[config.mk]
export PLATFORM = asap7
export DESIGN_NAME = au_sched
export DESIGN_NICKNAME = d
export VERILOG_FILES = /design/src/rtl/au_sched.sv
export SDC_FILE = /design/constraint.sdc
export NUM_CORES = 1
export LEC_CHECK = 0
export BUFFER_PORTS_ARGS = -buffer_cell BUFx2_ASAP7_75t_R
export CAP_MARGIN = 20
export CORE_ASPECT_RATIO = 1.75
export CORE_MARGIN = 1
export CORE_UTILIZATION = 29
export CORNER = WC
export DETAILED_ROUTE_END_ITERATION = 10
export HOLD_SLACK_MARGIN = 5.0
export PLACE_DENSITY = 0.45
export SYNTH_ARGS = -nofsm -noshare
export SYNTH_HDL_FRONTEND = slang
export SYNTH_SLANG_ARGS = --single-unit
export TNS_END_PERCENT = 5
[constraint.sdc]
# times in ps, capacitances in fF
create_clock -name clk -period 1320 [get_ports clk]
set_input_delay 264 -clock clk [delete_from_list [all_inputs] [get_ports clk]]
set_output_delay 264 -clock clk [all_outputs]
set_load 3 [all_outputs]
[src/rtl/au_sched.sv]
// ---------------------------------------------------------------------------
// au_sched -- shares one W-bit arithmetic unit (add, sub, mul, div with
// remainder) between two requesters. A round-robin arbiter in IDLE picks one
// request. Add/sub/mul finish at the acceptance edge. Divide runs as a
// restoring divider that produces one quotient bit per edge. One response
// at a time is returned on a valid/ready channel, tagged with the requester ID.
//
// Handshake rule, both channels: a transfer happens on a rising clock edge
// where valid and ready are both high. A requester must hold its operands
// and op stable while valid=1 and ready=0. The response channel holds rsp_*
// stable while rsp_valid=1 and rsp_ready=0.
//
// Ports:
//   clk, rst                     clock, asynchronous active-high reset
//   reqN_valid/ready/a/b/op      requester N (N=0,1) operation channel
//   rsp_valid/ready              response channel handshake
//   rsp_id, rsp_op               issuing requester and op code
//   rsp_res, rsp_rem             result and remainder (2*W bits)
//   busy                         high whenever the FSM is not in IDLE
//   state_dbg                    current FSM state (IDLE=0, DIV=1, RESP=2)
//
// Optional build macro AU_SCHED_STATS_EN adds these outputs:
//   stat_cnt0, stat_cnt1 (16b)   completed responses per requester, wrapping
//   stat_dz (8b)                 saturating count of divide-by-zero ops
// ---------------------------------------------------------------------------
module au_sched #(
   parameter int W = 4
) (
   input  logic             clk,
   input  logic             rst,
   input  logic             req0_valid,
   output logic             req0_ready,
   input  logic [W-1:0]     req0_a,
   input  logic [W-1:0]     req0_b,
   input  logic [1:0]       req0_op,
   input  logic             req1_valid,
   output logic             req1_ready,
   input  logic [W-1:0]     req1_a,
   input  logic [W-1:0]     req1_b,
   input  logic [1:0]       req1_op,
   output logic             rsp_valid,
   input  logic             rsp_ready,
   output logic             rsp_id,
   output logic [1:0]       rsp_op,
   output logic [2*W-1:0]   rsp_res,
   output logic [2*W-1:0]   rsp_rem,
   output logic             busy,
   output logic [1:0]       state_dbg
`ifdef AU_SCHED_STATS_EN
   ,
   output logic [15:0]      stat_cnt0,
   output logic [15:0]      stat_cnt1,
   output logic [7:0]       stat_dz
`endif
);

   localparam logic [1:0] OP_ADD = 2'd0;
   localparam logic [1:0] OP_SUB = 2'd1;
   localparam logic [1:0] OP_MUL = 2'd2;
   localparam logic [1:0] OP_DIV = 2'd3;
   localparam int         CW     = $clog2(W + 1);
   localparam logic [CW-1:0] CNT_ONE = CW'(1);

   typedef enum logic [1:0] {
      IDLE = 2'd0,
      DIV  = 2'd1,
      RESP = 2'd2
   } state_t;

   state_t          state, state_nxt;
   logic            ptr;
   logic            any_valid, grant, accept;
   logic [W-1:0]    sel_a, sel_b;
   logic [1:0]      sel_op;

   logic [W-1:0]    div_q, div_dvs, div_rem;
   logic            div_dz;
   logic [CW-1:0]   div_cnt;

   logic [W-1:0]    s_q, s_dvs, s_rem;
   logic [W:0]      trial, diff;
   logic            step_ge;
   logic [W-1:0]    step_q, step_rem;

   // Arbitration: one valid requester wins outright; when both are valid the
   // pointer decides. Ready is forced low while reset is asserted.
   assign any_valid  = req0_valid | req1_valid;
   assign grant      = (req0_valid & req1_valid) ? ptr : req1_valid;
   assign req0_ready = (state == IDLE) & ~rst & any_valid & ~grant;
   assign req1_ready = (state == IDLE) & ~rst & any_valid & grant;
   assign accept     = req0_ready | req1_ready;

   assign sel_a  = grant ? req1_a  : req0_a;
   assign sel_b  = grant ? req1_b  : req0_b;
   assign sel_op = grant ? req1_op : req0_op;

   assign rsp_valid = (state == RESP);
   assign busy      = (state != IDLE);
   assign state_dbg = state;

   // One restoring-division step. The first iteration is folded into the
   // acceptance edge: in IDLE the step is fed straight from the incoming
   // operands with a zero partial remainder. That way the quotient is
   // complete W edges after acceptance, not W+1.
   always_comb begin
      s_q   = div_q;
      s_dvs = div_dvs;
      s_rem = div_rem;
      if (state == IDLE) begin
         s_q   = sel_a;
         s_dvs = sel_b;
         s_rem = '0;
      end
      trial    = {s_rem, s_q[W-1]};
      diff     = trial - {1'b0, s_dvs};
      step_ge  = (trial >= {1'b0, s_dvs});
      step_rem = step_ge ? diff[W-1:0] : trial[W-1:0];
      step_q   = {s_q[W-2:0], step_ge};
   end

   always_comb begin
      state_nxt = state;
      case (state)
         IDLE:    if (accept) state_nxt = (sel_op == OP_DIV) ? DIV : RESP;
         DIV:     if (div_cnt == CNT_ONE) state_nxt = RESP;
         RESP:    if (rsp_ready) state_nxt = IDLE;
         default: state_nxt = IDLE;
      endcase
   end

   always_ff @(posedge clk or posedge rst) begin
      if (rst) state <= IDLE;
      else     state <= state_nxt;
   end

   always_ff @(posedge clk or posedge rst) begin
      if (rst) begin
         ptr     <= 1'b0;
         rsp_id  <= 1'b0;
         rsp_op  <= 2'd0;
         rsp_res <= '0;
         rsp_rem <= '0;
         div_q   <= '0;
         div_dvs <= '0;
         div_rem <= '0;
         div_dz  <= 1'b0;
         div_cnt <= '0;
      end else begin
         case (state)
            IDLE: begin
               if (accept) begin
                  ptr    <= ~grant;
                  rsp_id <= grant;
                  rsp_op <= sel_op;
                  case (sel_op)
                     OP_ADD: begin
                        rsp_res <= {{W{1'b0}}, sel_a} + {{W{1'b0}}, sel_b};
                        rsp_rem <= '0;
                     end
                     OP_SUB: begin
                        rsp_res <= {{W{1'b0}}, sel_a} - {{W{1'b0}}, sel_b};
                        rsp_rem <= '0;
                     end
                     OP_MUL: begin
                        rsp_res <= {{W{1'b0}}, sel_a} * {{W{1'b0}}, sel_b};
                        rsp_rem <= '0;
                     end
                     default: begin
                        div_q   <= step_q;
                        div_rem <= step_rem;
                        div_dvs <= sel_b;
                        div_dz  <= (sel_b == '0);
                        div_cnt <= CW'(W - 1);
                     end
                  endcase
               end
            end
            DIV: begin
               div_q   <= step_q;
               div_rem <= step_rem;
               div_cnt <= div_cnt - CNT_ONE;
               if (div_cnt == CNT_ONE) begin
                  // A zero divisor makes every trial subtraction succeed,
                  // so the remainder ends up equal to the dividend. Only the
                  // quotient needs overriding, to all ones across 2*W bits.
                  rsp_res <= div_dz ? {2*W{1'b1}} : {{W{1'b0}}, step_q};
                  rsp_rem <= {{W{1'b0}}, step_rem};
               end
            end
            default: ;
         endcase
      end
   end

`ifdef AU_SCHED_STATS_EN
   always_ff @(posedge clk or posedge rst) begin
      if (rst) begin
         stat_cnt0 <= '0;
         stat_cnt1 <= '0;
         stat_dz   <= '0;
      end else begin
         if ((state == RESP) && rsp_ready) begin
            if (rsp_id) stat_cnt1 <= stat_cnt1 + 16'd1;
            else        stat_cnt0 <= stat_cnt0 + 16'd1;
         end
         if (accept && (sel_op == OP_DIV) && (sel_b == '0) && (stat_dz != 8'hFF))
            stat_dz <= stat_dz + 8'd1;
      end
   end
`endif

endmodule
==> After elaboration in Yosys (flattened, before gate mapping) <==
Cells that the tools add are included.
{ "totals": {"mem_bits_ro": 0, "output_inout_bits": 25, "ff_bits": 38, "memories": 0, "ramBits": 0, "inputBits": 25, "wordCells": 82, "latch_bits": 0} }
{ "op_classes": {"addsub": 4, "bitwise_logic": 10, "order_cmp": 1, "n_shift": 0, "mux": 31, "multipliers": 1, "eq_ne": 12, "n_div": 0, "n_reduce_logical": 12} }
{ "op_table": {"columns": ["operator", "count"], "rows": [
  ["8-bit 2-to-1 mux", 6],
  ["4-bit 2-to-1 mux", 10],
  ["8-bit case mux with 2 select lines", 2],
  ["8-bit case mux with 3 select lines", 1],
  ["4-bit case mux with 2 select lines", 2],
  ["2-bit 2-to-1 mux", 5],
  ["3-bit AND reduction", 3],
  ["4-bit by 4-bit multiplier with 8-bit output", 1],
  ["2-bit inequality test (second input constant)", 4],
  ["4-bit AND reduction", 2],
  ["2-bit == test (second input constant)", 3],
  ["3-bit 2-to-1 mux", 2],
  ["2-bit case mux with 3 select lines", 1],
  ["3-bit case mux with 2 select lines", 1],
  ["4-bit by 4-bit adder with 5-bit output", 1],
  ["1-bit bitwise AND", 5],
  ["5-bit by 4-bit >= comparator with 1-bit output", 1],
  ["4-bit by 4-bit subtractor with 5-bit output", 1],
  ["2-bit by 1-bit == test with 1-bit output (second input constant)", 2],
  ["2-bit zero test", 2],
  ["4-bit zero test", 1],
  ["4-bit by 1-bit inequality test with 1-bit output (second input constant)", 1],
  ["2-bit nonzero test", 2],
  ["4-bit subtractor", 1],
  ["8 further kinds", 11]
]} }

==> Longest topological paths before layout <==
Gate-level depths: netlist of the first run.
{ "logic_depth": {"word_depth": 9, "ltp_mapped": 15, "depth_no_buf": 14} }

==> Least setup slack after synthesis of the first run <==
OpenSTA, ideal clock, no wires.
{ "synth_path": {"path_type": "input-to-reg", "startpoint": "input req0_valid", "endpoint": "register rsp_res[4]", "required_ps": 1280.0, "cell_stages": 13, "t_arrival_ps": 878.9, "slack_ps": 401.0, "setup_time_ps": 40.0, "path_buffers": 1, "path_cell_list": "NAND2x2 -> BUFx3 -> AND4x1 -> AO21x1 -> XNOR2x2 -> XNOR2x2 -> FAx1 -> INVx1 -> FAx1 -> XNOR2x2 -> XNOR2x2 -> OA211x2 -> OAI22x1"} }
{ "synth_between": {"elab_chain_cells": 7, "word_cells_on_any_way": 23, "classes_between": "add/sub (2); mul (1); eq/ne (4); mux (7); bitwise (7); reduce/logical (2)"} }
{ "synth_lines": {"columns": ["item", "line_no", "rtl"], "rows": [
  ["start: declaration", "31", "input logic req0_valid,"],
  ["1-bit bitwise AND", "88", "assign grant = (req0_valid & req1_valid) ? ptr : req1_valid;"],
  ["1-bit 2-to-1 mux", "88", null],
  ["4-bit 2-to-1 mux, or another cell as far along", "93", "assign sel_a = grant ? req1_a : req0_a;"],
  ["4-bit by 4-bit multiplier with 8-bit output, or another cell as far along", "165", "rsp_res <= {{W{1'b0}}, sel_a} * {{W{1'b0}}, sel_b};"],
  ["8-bit case mux with 3 select lines or 1-bit OR (tied branches)", "155, 91", null],
  ["8-bit 2-to-1 mux or 2-bit inequality test (tied branches)", null, null],
  ["8-bit case mux with 2 select lines or 4-bit AND reduction (tied branches)", null, null],
  ["end signal: assignment", "157", "rsp_res <= {{W{1'b0}}, sel_a} + {{W{1'b0}}, sel_b};"],
  ["end signal: assignment", "161", "rsp_res <= {{W{1'b0}}, sel_a} - {{W{1'b0}}, sel_b};"],
  ["end signal: assignment", "165", null],
  ["end: declaration", "45", "output logic [2*W-1:0] rsp_res,"]
]} }
Parallel ways exist; a longest one is shown, timed or not. The select of a mux whose other input is x is not followed.
A chain may end at the register's enable or synchronous reset.

==> Worst setup path in the final report of the first run <==
Ends and elaborated chain as after synthesis.

==> impl_metrics.csv, run 1 <==
group,metric,value,unit
outcome,status,"finished, final reports clean",
clock_tree,root_buffer,"BUFx4",
critical_path,worstSetupPathType,"input pin to flip-flop",
synth,synth_top_area_share,28.23,%
power_and_ir_drop,power,0.0001857,W
sta,finClkSkew,7.400,ps
sta,fin_crit_sh,75.28,%
synth,synthesis.instances,374,
floorplanning,rows,61,
floorplanning,start_util,29.33,%
synth,synth-main-ff-cell,"DFFASRHQNx1",
drt,wl_m2,385,µm
sta,worst_slack,326.3,ps
critical_path,arrival,1037,ps
global_route,grt_pass1_wl,1.727,mm
clock_tree,hold_buffers,0,
drt,drt_iter0_drc,67,
critical_path,crit_fanout,22,
sta,rsz0062_at_grt,"false",
synth,ys_ff_latch,34,
floorplanning,die_w,11.48,µm
floorplanning,dieHeight,18.60,µm
drt,detail_route.wl_per_cell,1.900,µm
synth,ys_seq_area_share,28.23,%
finish,final_cell_area,53.70,µm²
drt,drt_wl_total,1.083,mm
power_and_ir_drop,power.leakage,507.4,nW
synth,yosys.area.top_type,"DFFASRHQNx1",
critical_path,startpoint_type,"input pin",
synth,syn_area,45.65,µm²
synth,ys_top_cells_by_area,"DFFASRHQNx1 28%, AO21x1 8.4%, XNOR2x2 7.0%, INVx1 5.7%, AND2x2 5.0%",
global_route,m3_usage,15.35,%
clock_tree,clk_pin_slew,31,ps
global_route,grt_use_m2,12.09,%
synth,yosys-top-cells-count,"59 x INVx1, 44 x AO21x1, 34 x DFFASRHQNx1",
sta,setup_viol,0,
sta,fin_tns_setup,0,ps
critical_path,crit_path_frequent_cell,"XNOR2x2",
critical_path,slowest_delay,118,ps
floorplanning,dieArea,213.6,µm²
place,placed_cell_area,52.72,µm²
synth,avgSynthCellArea,0.1221,µm²
finish,nets,480,
place,place.gp.congestion,0.5315,
power_and_ir_drop,pwr_density_cell,3458,mW/mm²
global_route,grt_use_total,6.376,%
sta,relSlewSlack,27.47,%
drt,wl_m4,59,µm
global_route,globalRoute.totalOverflow,0,
global_route,grt_util_m4,1.446,%
finish,drive_gt1_share,32.81,%
place,dp_slack,236.9,ps
clock_tree,cts_setup_buffers,0,
clock_tree,cts_htree_levels,2,
clock_tree,clock_sinks,34,
place,dpl.hpwl,886.8,µm
global_route,grt.busiest_layer,"M3",
finish,syn_to_final_growth,17.63,%
clock_tree,insertion_delay,82,ps
floorplanning,core,155.6,µm²
finish,antenna_cells,0,
drt,via_count,3382,
sta,fmax,1006,MHz
sta,slew_viol_final,0,
drt,drc_errors,0,
clock_tree,cts_resized,0,
clock_tree,cts_buffers,5,
sta,hold_violations,0,
clock_tree,cts_tree,"built",
drt,wl_m3,616,µm
critical_path,crit_chain,"BUFx2 -> NAND2x2 -> NAND2x1 -> AO21x1 -> XNOR2x2 -> XNOR2x2 -> FAx1 -> INVx1 -> FAx1 -> XNOR2x2 -> XNOR2x2 -> OA211x2 -> OAI22x1",
drt,antenna_left,0,
critical_path,cp_slowest_cell,"FAx1",
power_and_ir_drop,ir_worst_vdd,0.8887,mV
place,io_buffers,45,
drt,vias_per_cell,5.933,
drt,dr.pass1.iters,3,
synth,synth_warnings,1,
synth,async_flop_share,100.0,%
global_route,grt_pass1_vias,3312,
synth,yosysUniqueCellTypes,39,
synth,synth.most_common_cell,"INVx1",
floorplanning,ioPinCount,50,
hold_path,hp-class,"flip-flop to flip-flop",
sta,period_minus_slack,993.7,ps
job,drv_cap,0,
sta,tightest_slew,232.1,ps
critical_path,critPathCaptureType,"flip-flop",
global_route,grt_max_degree,24,
critical_path,required,1363,ps
clock_tree,clock_path_buffers,2,
==> per-stage QoR <==
step / util (%) / std cells / hold slack, ps
3_5_place_dp: 33.87 / 562 / 83.29
5_1_grt: 34.50 / 570 / 86.60
2_1_floorplan: - / 410 / 79.56
6_report: 34.50 / 570 / 82.72
3_3_place_gp: 33.87 / 562 / 84.00
4_1_cts: 34.50 / 570 / 83.08
==> placed cells by master (no fill, tap or decap), types with 2 or more instances in the layout <==
| cell type | count |
|---|---|
| INVx1 | 58 |
| BUFx2 | 47 |
| AO21x1 | 44 |
| DFFASRHQNx1 | 34 |
| TIEHIx1 | 34 |
| AND2x2 | 26 |
| AND3x1 | 23 |
| NAND2x1 | 20 |
| XNOR2x2 | 20 |
| OA21x2 | 15 |
| NOR2x1 | 13 |
| OR3x1 | 12 |
| AOI21x1 | 9 |
| AND4x1 | 8 |
| FAx1 | 8 |
| MAJx2 | 7 |
| OR2x2 | 7 |
| OAI22x1 | 7 |
| OA211x2 | 7 |
| OAI21x1 | 6 |
| AOI211x1 | 5 |
| BUFx4 | 5 |
| TIELOx1 | 4 |
| AO32x1 | 3 |
| AND5x1 | 3 |
| OR4x1 | 3 |
| NAND2x2 | 2 |
| INVx2 | 2 |
| XOR2x2 | 2 |
| AO22x1 | 2 |
| AO221x1 | 2 |
==> final timing paths <==
path / start / end / slack, ps / depth (start not counted)
worst max-delay path: req0_valid / rsp_res[4] / 326 / 13
worst min-delay path: rsp_res[4] / rsp_res[4] / 83 / 1
worst max register to register: ptr / rsp_res[4] / 405 / 12
worst min register to register: rsp_res[4] / rsp_res[4] / 83 / 1
max in group asynchronous: rst / div_dvs[1] / 976 / 3
min in group asynchronous: rst / rsp_res[6] / 200 / 2
==> cells by family after synthesis <==
| family | after synthesis | synth area share, % |
|---|---|---|
| flops | 34 | 28.23 |
| buf+inv | 78 | 9.230 |
| compound gates | 101 | 23.86 |
| simple gates | 121 | 24.78 |
| fa+ha+maj | 15 | 5.589 |
| xor+xnor | 23 | 8.112 |
| other cells | 2 | 0.1916 |
==> power by group <==
part | internal [W] | switching (W) | total [W]
clock network | 0.0000101 | 0.00000885 | 0.0000190
logic | 0.0000566 | 0.0000649 | 0.000122
registers | 0.0000365 | 0.00000824 | 0.0000448
==> layout make-up <==
cell class,instances,area (µm²)
Multi-Input combinational cell,260,28.46
Clock buffer,7,0.8894
Tap cell,122,3.558
Inverter,61,2.726
Timing Repair Buffer,47,3.426
Clock inverter,1,0.08748
Tie cell,38,1.662
Fill cell,832,101.9
Sequential cell,34,12.89
==> flip-flops by register name, summed over array words and instances (netlist names), 2 cells and up <==
signal,count
rsp_op,2
rsp_rem,4
div_cnt,3
rsp_res,8
div_q,4
div_dvs,4
div_rem,4
state_dbg,2
==> routing by layer <==
metal / vias up / part of all wire [%]
M7: - / 0
M6: 0 / 0
M5: 0 / 2.0
M4: 18 / 5.4
M3: 123 / 57
M2: 1897 / 36
M1: 1344 / -
==> worst max-delay path, delay by kind of cell <==
family,cells,cell delay (ps)
AOI/OAI and AO/OA,3,144
adders and majority gates,2,171
and+or+nand+nor,2,168
xor gates and xnor gates,4,211
buffers and inverters,2,73
Power figures use the tool's default switching activity.
==> run 2: changes to the inputs <==
--- a/config.mk
+++ b/config.mk
@@ -5,6 +5,7 @@
 export SDC_FILE = /design/constraint.sdc
 export NUM_CORES = 1
 export LEC_CHECK = 0
+export ABC_AREA = 1
 export BUFFER_PORTS_ARGS = -buffer_cell BUFx2_ASAP7_75t_R
 export CAP_MARGIN = 20
 export CORE_ASPECT_RATIO = 1.75
==> constraint.sdc (replaced) <==
# times in ps, capacitances in fF
create_clock -name clk -period 980 [get_ports clk]
set_input_delay 196 -clock clk [delete_from_list [all_inputs] [get_ports clk]]
set_output_delay 196 -clock clk [all_outputs]
set_load 3 [all_outputs]
==> run 2 against run 1 <==
Sequential power is 37% higher. Core utilization is 0.20 points higher. Setup slack worse by 220 ps. Clock skew is 0.91 ps lower. Synthesized cell count is 11% higher. Clock power is 14% higher. Non-clock buffer count is 7 higher. Wire length is 2.7% higher. Critical endpoint is now rsp_res[5]. Highest routed layer unchanged.
==> impl_metrics.csv, run 2 <==
group,metric,value,unit
outcome,status,"finished, final reports clean",
power_and_ir_drop,pwr-share-comb,70.1,%
synth,synth.most_common_cell,"INVx1",
floorplanning,dieHeight,19.23,µm
global_route,grt_max_degree,31,
synth,avgSynthCellArea,0.1183,µm²
drt,top_layer_used,"M5",
sta,fin_crit_sh,89.17,%
synth,ys_seq_area_share,26.18,%
clock_tree,cts_htree_levels,2,
clock_tree,insertion_delay,82,ps
finish,syn_to_final_growth,17.21,%
clock_tree,cts_resized,0,
finish,largest_reg_flops,8,
synth,syn_area,49.22,µm²
sta,fmax,1144,MHz
synth,synthesis.instances,416,
place,place.gp.congestion,0.5138,
synth,synth_warnings,1,
power_and_ir_drop,pwr_density_cell,4805,mW/mm²
critical_path,critPathCaptureType,"flip-flop",
hold_path,hp-class,"flip-flop to flip-flop",
clock_tree,clock_sinks,34,
floorplanning,dieArea,227.9,µm²
critical_path,arrival,923,ps
clock_tree,cts_tree,"built",
clock_tree,root_buffer,"BUFx4",
power_and_ir_drop,switching_share,49.00,%
place,dpl.hpwl,960.3,µm
sta,period_minus_slack,873.8,ps
drt,antenna_left,0,
floorplanning,start_util,29.61,%
clock_tree,clock_path_buffers,2,
synth,synth_top_area_share,26.18,%
sta,tightest_slew,218.2,ps
finish,fillers,907,
floorplanning,rows,63,
critical_path,reg2reg_setup_slack,125,ps
power_and_ir_drop,p_clk_share,7.8,%
floorplanning,core,166.3,µm²
synth,async_flop_share,100.0,%
drt,wl_m3,664,µm
sta,slew_viol_final,0,
drt,wl_m4,51,µm
finish,regMostFlops,"rsp_res",
drt,drt_wl_total,1.112,mm
job,drv_cap,0,
drt,drc_errors,0,
drt,wl_m2,360,µm
sta,holdWs,82.56,ps
synth,synth-main-ff-cell,"DFFASRHQNx1",
power_and_ir_drop,ir_worst_vdd,1.158,mV
sta,setup_viol,0,
sta,fin_tns_setup,0,ps
finish,antenna_cells,0,
clock_tree,cts_buffers,5,
global_route,grt_pass1_vias,3519,
synth,ys_ff_latch,34,
synth,yosysUniqueCellTypes,36,
finish,drive_gt1_share,25.55,%
clock_tree,hold_buffers,0,
global_route,grt_pass1_wl,1.788,mm
power_and_ir_drop,p_sw,0.0001358,W
power_and_ir_drop,seqPwrFrac,22.1,%
place,io_buffers,45,
drt,via_count,3496,
drt,drt_iter0_drc,65,
synth,ys_top_cells_by_area,"DFFASRHQNx1 26%, NAND2x1 7.6%, NOR2x1 7.6%, OAI21x1 7.6%, AO21x1 6.9%",
clock_tree,clk_pin_slew,34,ps
sta,relSlewSlack,31.81,%
critical_path,worstSetupPathType,"input pin to flip-flop",
floorplanning,die_w,11.85,µm
critical_path,crit_fanout,12,
global_route,globalRoute.totalOverflow,0,
global_route,grt_use_total,6.293,%
sta,hold_violations,0,
synth,yosys.area.top_type,"DFFASRHQNx1",
power_and_ir_drop,power.leakage,503.2,nW
floorplanning,ioPinCount,50,
finish,final_common_cell,"INVx1",
drt,detail_route.wl_per_cell,1.785,µm
sta,rsz0062_at_grt,"false",
power_and_ir_drop,internal-power,0.0001409,W
finish,final_cell_mix,"68 x INVx1, 53 x BUFx2, 43 x NOR2x1, 43 x NAND2x1, 39 x AO21x1",
drt,dr.pass1.iters,2,
drt,vias_per_cell,5.612,
synth,yosys-top-cells-count,"69 x INVx1, 43 x NAND2x1, 43 x NOR2x1",
sta,finClkSkew,6.486,ps
critical_path,startpoint_type,"input pin",
clock_tree,cts_setup_buffers,0,
finish,nets,530,
critical_path,required,1029,ps
-- run 2: cell types whose count changed after synthesis, moves of 8 or more --
cell	delta
NAND2x2	+11
NAND2x1	+23
AOI21x1	+14
XNOR2x2	-19
OA21x2	-10
OR3x1	-8
INVx1	+10
OAI21x1	+26
NOR2x1	+30
NAND3x1	+12
AND3x1	-14
-- run 2: cell type report --
type / count / area, µm² / area share [%]
multi-input cells: 288 / 31.22 / 54.11
flip-flops and latches: 34 / 12.89 / 22.34
repair buffers: 54 / 4.010 / 6.950
well taps: 126 / 3.674 / 6.368
inverters: 76 / 3.485 / 6.040
tie cells: 38 / 1.662 / 2.881
clock buffers: 6 / 0.6853 / 1.188
clock inverters: 1 / 0.07290 / 0.1264
-- run 2: power groups by stage --
stage / combinational [W] / clock [W] / sequential (W)
global route: 0.000206 / 0.0000228 / 0.0000624
finish: 0.000194 / 0.0000216 / 0.0000613
global placement: 0.000196 / 0 / 0.0000622
detailed placement: 0.000197 / 0 / 0.0000623
CTS: 0.000197 / 0.0000220 / 0.0000615
floorplan: 0.000170 / 0 / 0.0000606
-- run 2: per-layer routing --
| metal | GRT usage [%] | up-vias |
|---|---|---|
| M1 | - | 1428 |
| M2 | 10.72 | 1949 |
| M3 | 15.65 | 93 |
| M4 | 1.290 | 26 |
| M5 | 2.293 | 0 |
| M6 | 0 | 0 |
| M7 | 0 | - |
-- run 2: logic make-up after synthesis --
logic type	after synthesis	synth area share [%]
flops	34	26.18
simple gates	157	32.02
buf+inv	92	10.22
other cells	2	0.1777
fa+ha+maj	8	3.318
xor+xnor	7	2.281
compound gates	116	25.80
-- run 2: final timing paths --
kind / end / from / depth (start not counted)
setup / recovery: rsp_res[5] / req0_valid / 17
hold / removal: rsp_rem[0] / rsp_rem[0] / 1
setup reg to reg: rsp_res[5] / ptr / 16
hold reg to reg: rsp_rem[0] / rsp_rem[0] / 1
max in group asynchronous: rsp_res[3] / rst / 3
min in group asynchronous: rsp_res[6] / rst / 2
-- run 2: per-stage QoR --
stage	power, W	cells	util, %	cell area, µm²	setup slack, ps
3_3_place_gp	0.0002585	616	34.25	56.93	17.46
6_report	0.0002772	623	34.70	57.69	106.2
4_1_cts	0.0002806	623	34.70	57.69	100.1
5_1_grt	0.0002915	623	34.70	57.69	73.70
2_1_floorplan	0.0002308	452	-	50.80	115.6
3_5_place_dp	0.0002590	616	34.25	56.93	10.97
-- run 2: worst max-delay path, cell delays in order --
cell,delay [ps]
BUFx2,29
NAND2x2,48
NAND2x2,40
INVx4,21
OAI21x1,65
NOR2x1,46
INVx2,25
FAx1,159
INVx1,82
NAND2x2,32
NAND2x1,35
NOR2x1,24
OAI21x1,30
AOI211x1,25
OAI21x1,24
NAND2x1,17
AOI21x1,19
==> run 3: changes to the inputs <==
--- a/config.mk
+++ b/config.mk
@@ -14,7 +14,7 @@
 export CORNER = WC
 export DETAILED_ROUTE_END_ITERATION = 10
 export HOLD_SLACK_MARGIN = 5.0
-export PLACE_DENSITY = 0.45
+export PLACE_DENSITY = 0.59
 export SYNTH_ARGS = -nofsm -noshare
 export SYNTH_HDL_FRONTEND = slang
 export SYNTH_SLANG_ARGS = --single-unit
==> run 3 against run 2 <==
Count of clock-buffer cells in the layout decreased by 1. Critical path type unchanged. Setup slack improved by 47 ps. Wire length shrank 9.3%.
==> impl_metrics.csv, run 3 (synthesis results as in run 2) <==
group,metric,value,unit
outcome,status,"finished, final reports clean",
global_route,grt_max_degree,30,
clock_tree,clk_pin_slew,38,ps
clock_tree,cts_tree,"built",
clock_tree,cts_resized,0,
drt,detail_route.wl_per_cell,1.614,µm
global_route,grt_pass1_vias,3621,
critical_path,worstSetupStartpoint,"req1_valid",
power_and_ir_drop,pwr_density_cell,4775,mW/mm²
critical_path,cp.depth,18,
critical_path,crit_fanout,9,
sta,finClkSkew,7.001,ps
critical_path,worstSetupPathType,"input pin to flip-flop",
critical_path,cp_slowest_cell,"FAx1",
drt,dr.pass1.iters,4,
global_route,grt_use_total,5.798,%
place,io_buffers,45,
finish,syn_to_final_growth,17.24,%
clock_tree,hold_buffers,0,
power_and_ir_drop,power.leakage,502.3,nW
drt,drc_errors,0,
global_route,globalRoute.totalOverflow,0,
critical_path,path_delay_family,"buffers and inverters",
sta,tightest_slew,204.3,ps
critical_path,critPathCaptureType,"flip-flop",
critical_path,reg2reg_setup_slack,167,ps
clock_tree,root_buffer,"BUFx4",
hold_path,whs_path_depth,1,
clock_tree,clock_sinks,34,
critical_path,arrival,877,ps
power_and_ir_drop,ir_worst_vdd,1.063,mV
finish,final_common_cell,"INVx1",
sta,rsz0062_at_grt,"false",
job,drv_cap,0,
drt,drt_iter0_drc,54,
sta,period_minus_slack,827.1,ps
critical_path,required,1030,ps
clock_tree,cts_setup_buffers,0,
place,placed_cell_area,56.95,µm²
floorplanning,ioPinCount,50,
floorplanning,dieArea,227.9,µm²
drt,via_count,3509,
critical_path,r2r_start,"ptr",
critical_path,reg2reg_depth,16,
sta,setup_viol,0,
finish,drive_gt1_share,25.85,%
place,place.gp.congestion,0.5447,
clock_tree,cts_htree_levels,2,
drt,vias_per_cell,5.614,
finish,largest_reg_flops,8,
critical_path,startpoint_type,"input pin",
clock_tree,clock_path_buffers,2,
critical_path,crit_chain,"BUFx2 -> BUFx3 -> NAND3x1 -> NAND2x1 -> NOR2x1 -> NAND2x2 -> NAND2x1 -> XOR2x2 -> FAx1 -> INVx1 -> FAx1 -> INVx1 -> OAI21x1 -> OAI21x1 -> OAI21x1 -> OAI21x1 -> NAND2x1 -> AOI21x1",
finish,final_cell_mix,"68 x INVx1, 54 x BUFx2, 43 x NOR2x1, 43 x NAND2x1, 39 x AO21x1",
drt,drt_wl_total,1.009,mm
sta,slew_viol_final,0,
sta,hold_violations,0,
sta,fin_tns_setup,0,ps
hold_path,hp-class,"flip-flop to flip-flop",
sta,relSlewSlack,36.16,%
critical_path,slowest_delay,98,ps
critical_path,worst-path-buf-inv,4,
floorplanning,rows,63,
floorplanning,dieHeight,19.23,µm
critical_path,cp-endpoint,"rsp_res[6]",
clock_tree,insertion_delay,83,ps
place,dpl.hpwl,879.9,µm
sta,fin_crit_sh,84.40,%
global_route,grt_pass1_wl,1.706,mm
critical_path,crit_path_frequent_cell,"OAI21x1",
floorplanning,start_util,29.61,%
finish,final_cell_area,57.71,µm²
drt,antenna_left,0,
finish,antenna_cells,0,
finish,nets,531,
floorplanning,die_w,11.85,µm
clock_tree,cts_buffers,5,
finish,fillers,864,
sta,fmax,1209,MHz
critical_path,r2r-end,"rsp_res[5]",
floorplanning,core,166.3,µm²
finish,regMostFlops,"rsp_res",
[run 3: cell types whose count changed in the layout (fill, tap and decap cells not counted), sizes merged]
cell / previous run / this run
INV: 77 / 79
[run 3: layout make-up]
type / count / area (µm²) / share of cell area (%)
multi-input combinational: 288 / 31.22 / 54.09
sequential: 34 / 12.89 / 22.33
timing repair buffer: 55 / 4.024 / 6.973
tap: 126 / 3.674 / 6.367
inverter: 76 / 3.485 / 6.038
tie: 38 / 1.662 / 2.880
clock buffer: 5 / 0.5103 / 0.8843
clock inverter: 3 / 0.2479 / 0.4295
[run 3: power by group]
part	internal, W	switching (W)	total [W]
Combinational	0.0000801	0.000113	0.000194
Sequential	0.0000508	0.0000103	0.0000611
Clock	0.00000837	0.0000121	0.0000205
Total	0.000139	0.000136	0.000276
[run 3: worst min path at each step]
stage | from | to | slack (ps)
4_1_cts | div_rem[0] | div_rem[0] | 83
5_1_grt | div_rem[0] | div_rem[0] | 85
2_1_floorplan | rsp_rem[0] | rsp_rem[0] | 79
3_3_place_gp | div_rem[0] | div_rem[0] | 83
3_5_place_dp | div_rem[0] | div_rem[0] | 83
6_report | div_rem[0] | div_rem[0] | 82
[run 3: routing by layer]
| metal | routed length [µm] | vias up | track usage, % |
|---|---|---|---|
| M1 | - | 1431 | - |
| M2 | 331 | 1948 | 10.81 |
| M3 | 599 | 101 | 13.97 |
| M4 | 46 | 29 | 1.057 |
| M5 | 31 | 0 | 1.827 |
| M6 | 0 | 0 | 0 |
| M7 | 0 | - | 0 |
[run 3: through the flow]
stage	utilization [%]	power (W)	hold WS [ps]	std cells	setup slack [ps]
finish	34.71	0.0002756	82.50	625	152.9
global route	34.71	0.0002893	85.31	625	114.0
CTS	34.71	0.0002774	82.66	625	152.3
detailed placement	34.25	0.0002570	82.97	617	63.20
global placement	34.25	0.0002552	82.87	617	67.77
floorplan	-	0.0002308	78.82	452	115.6
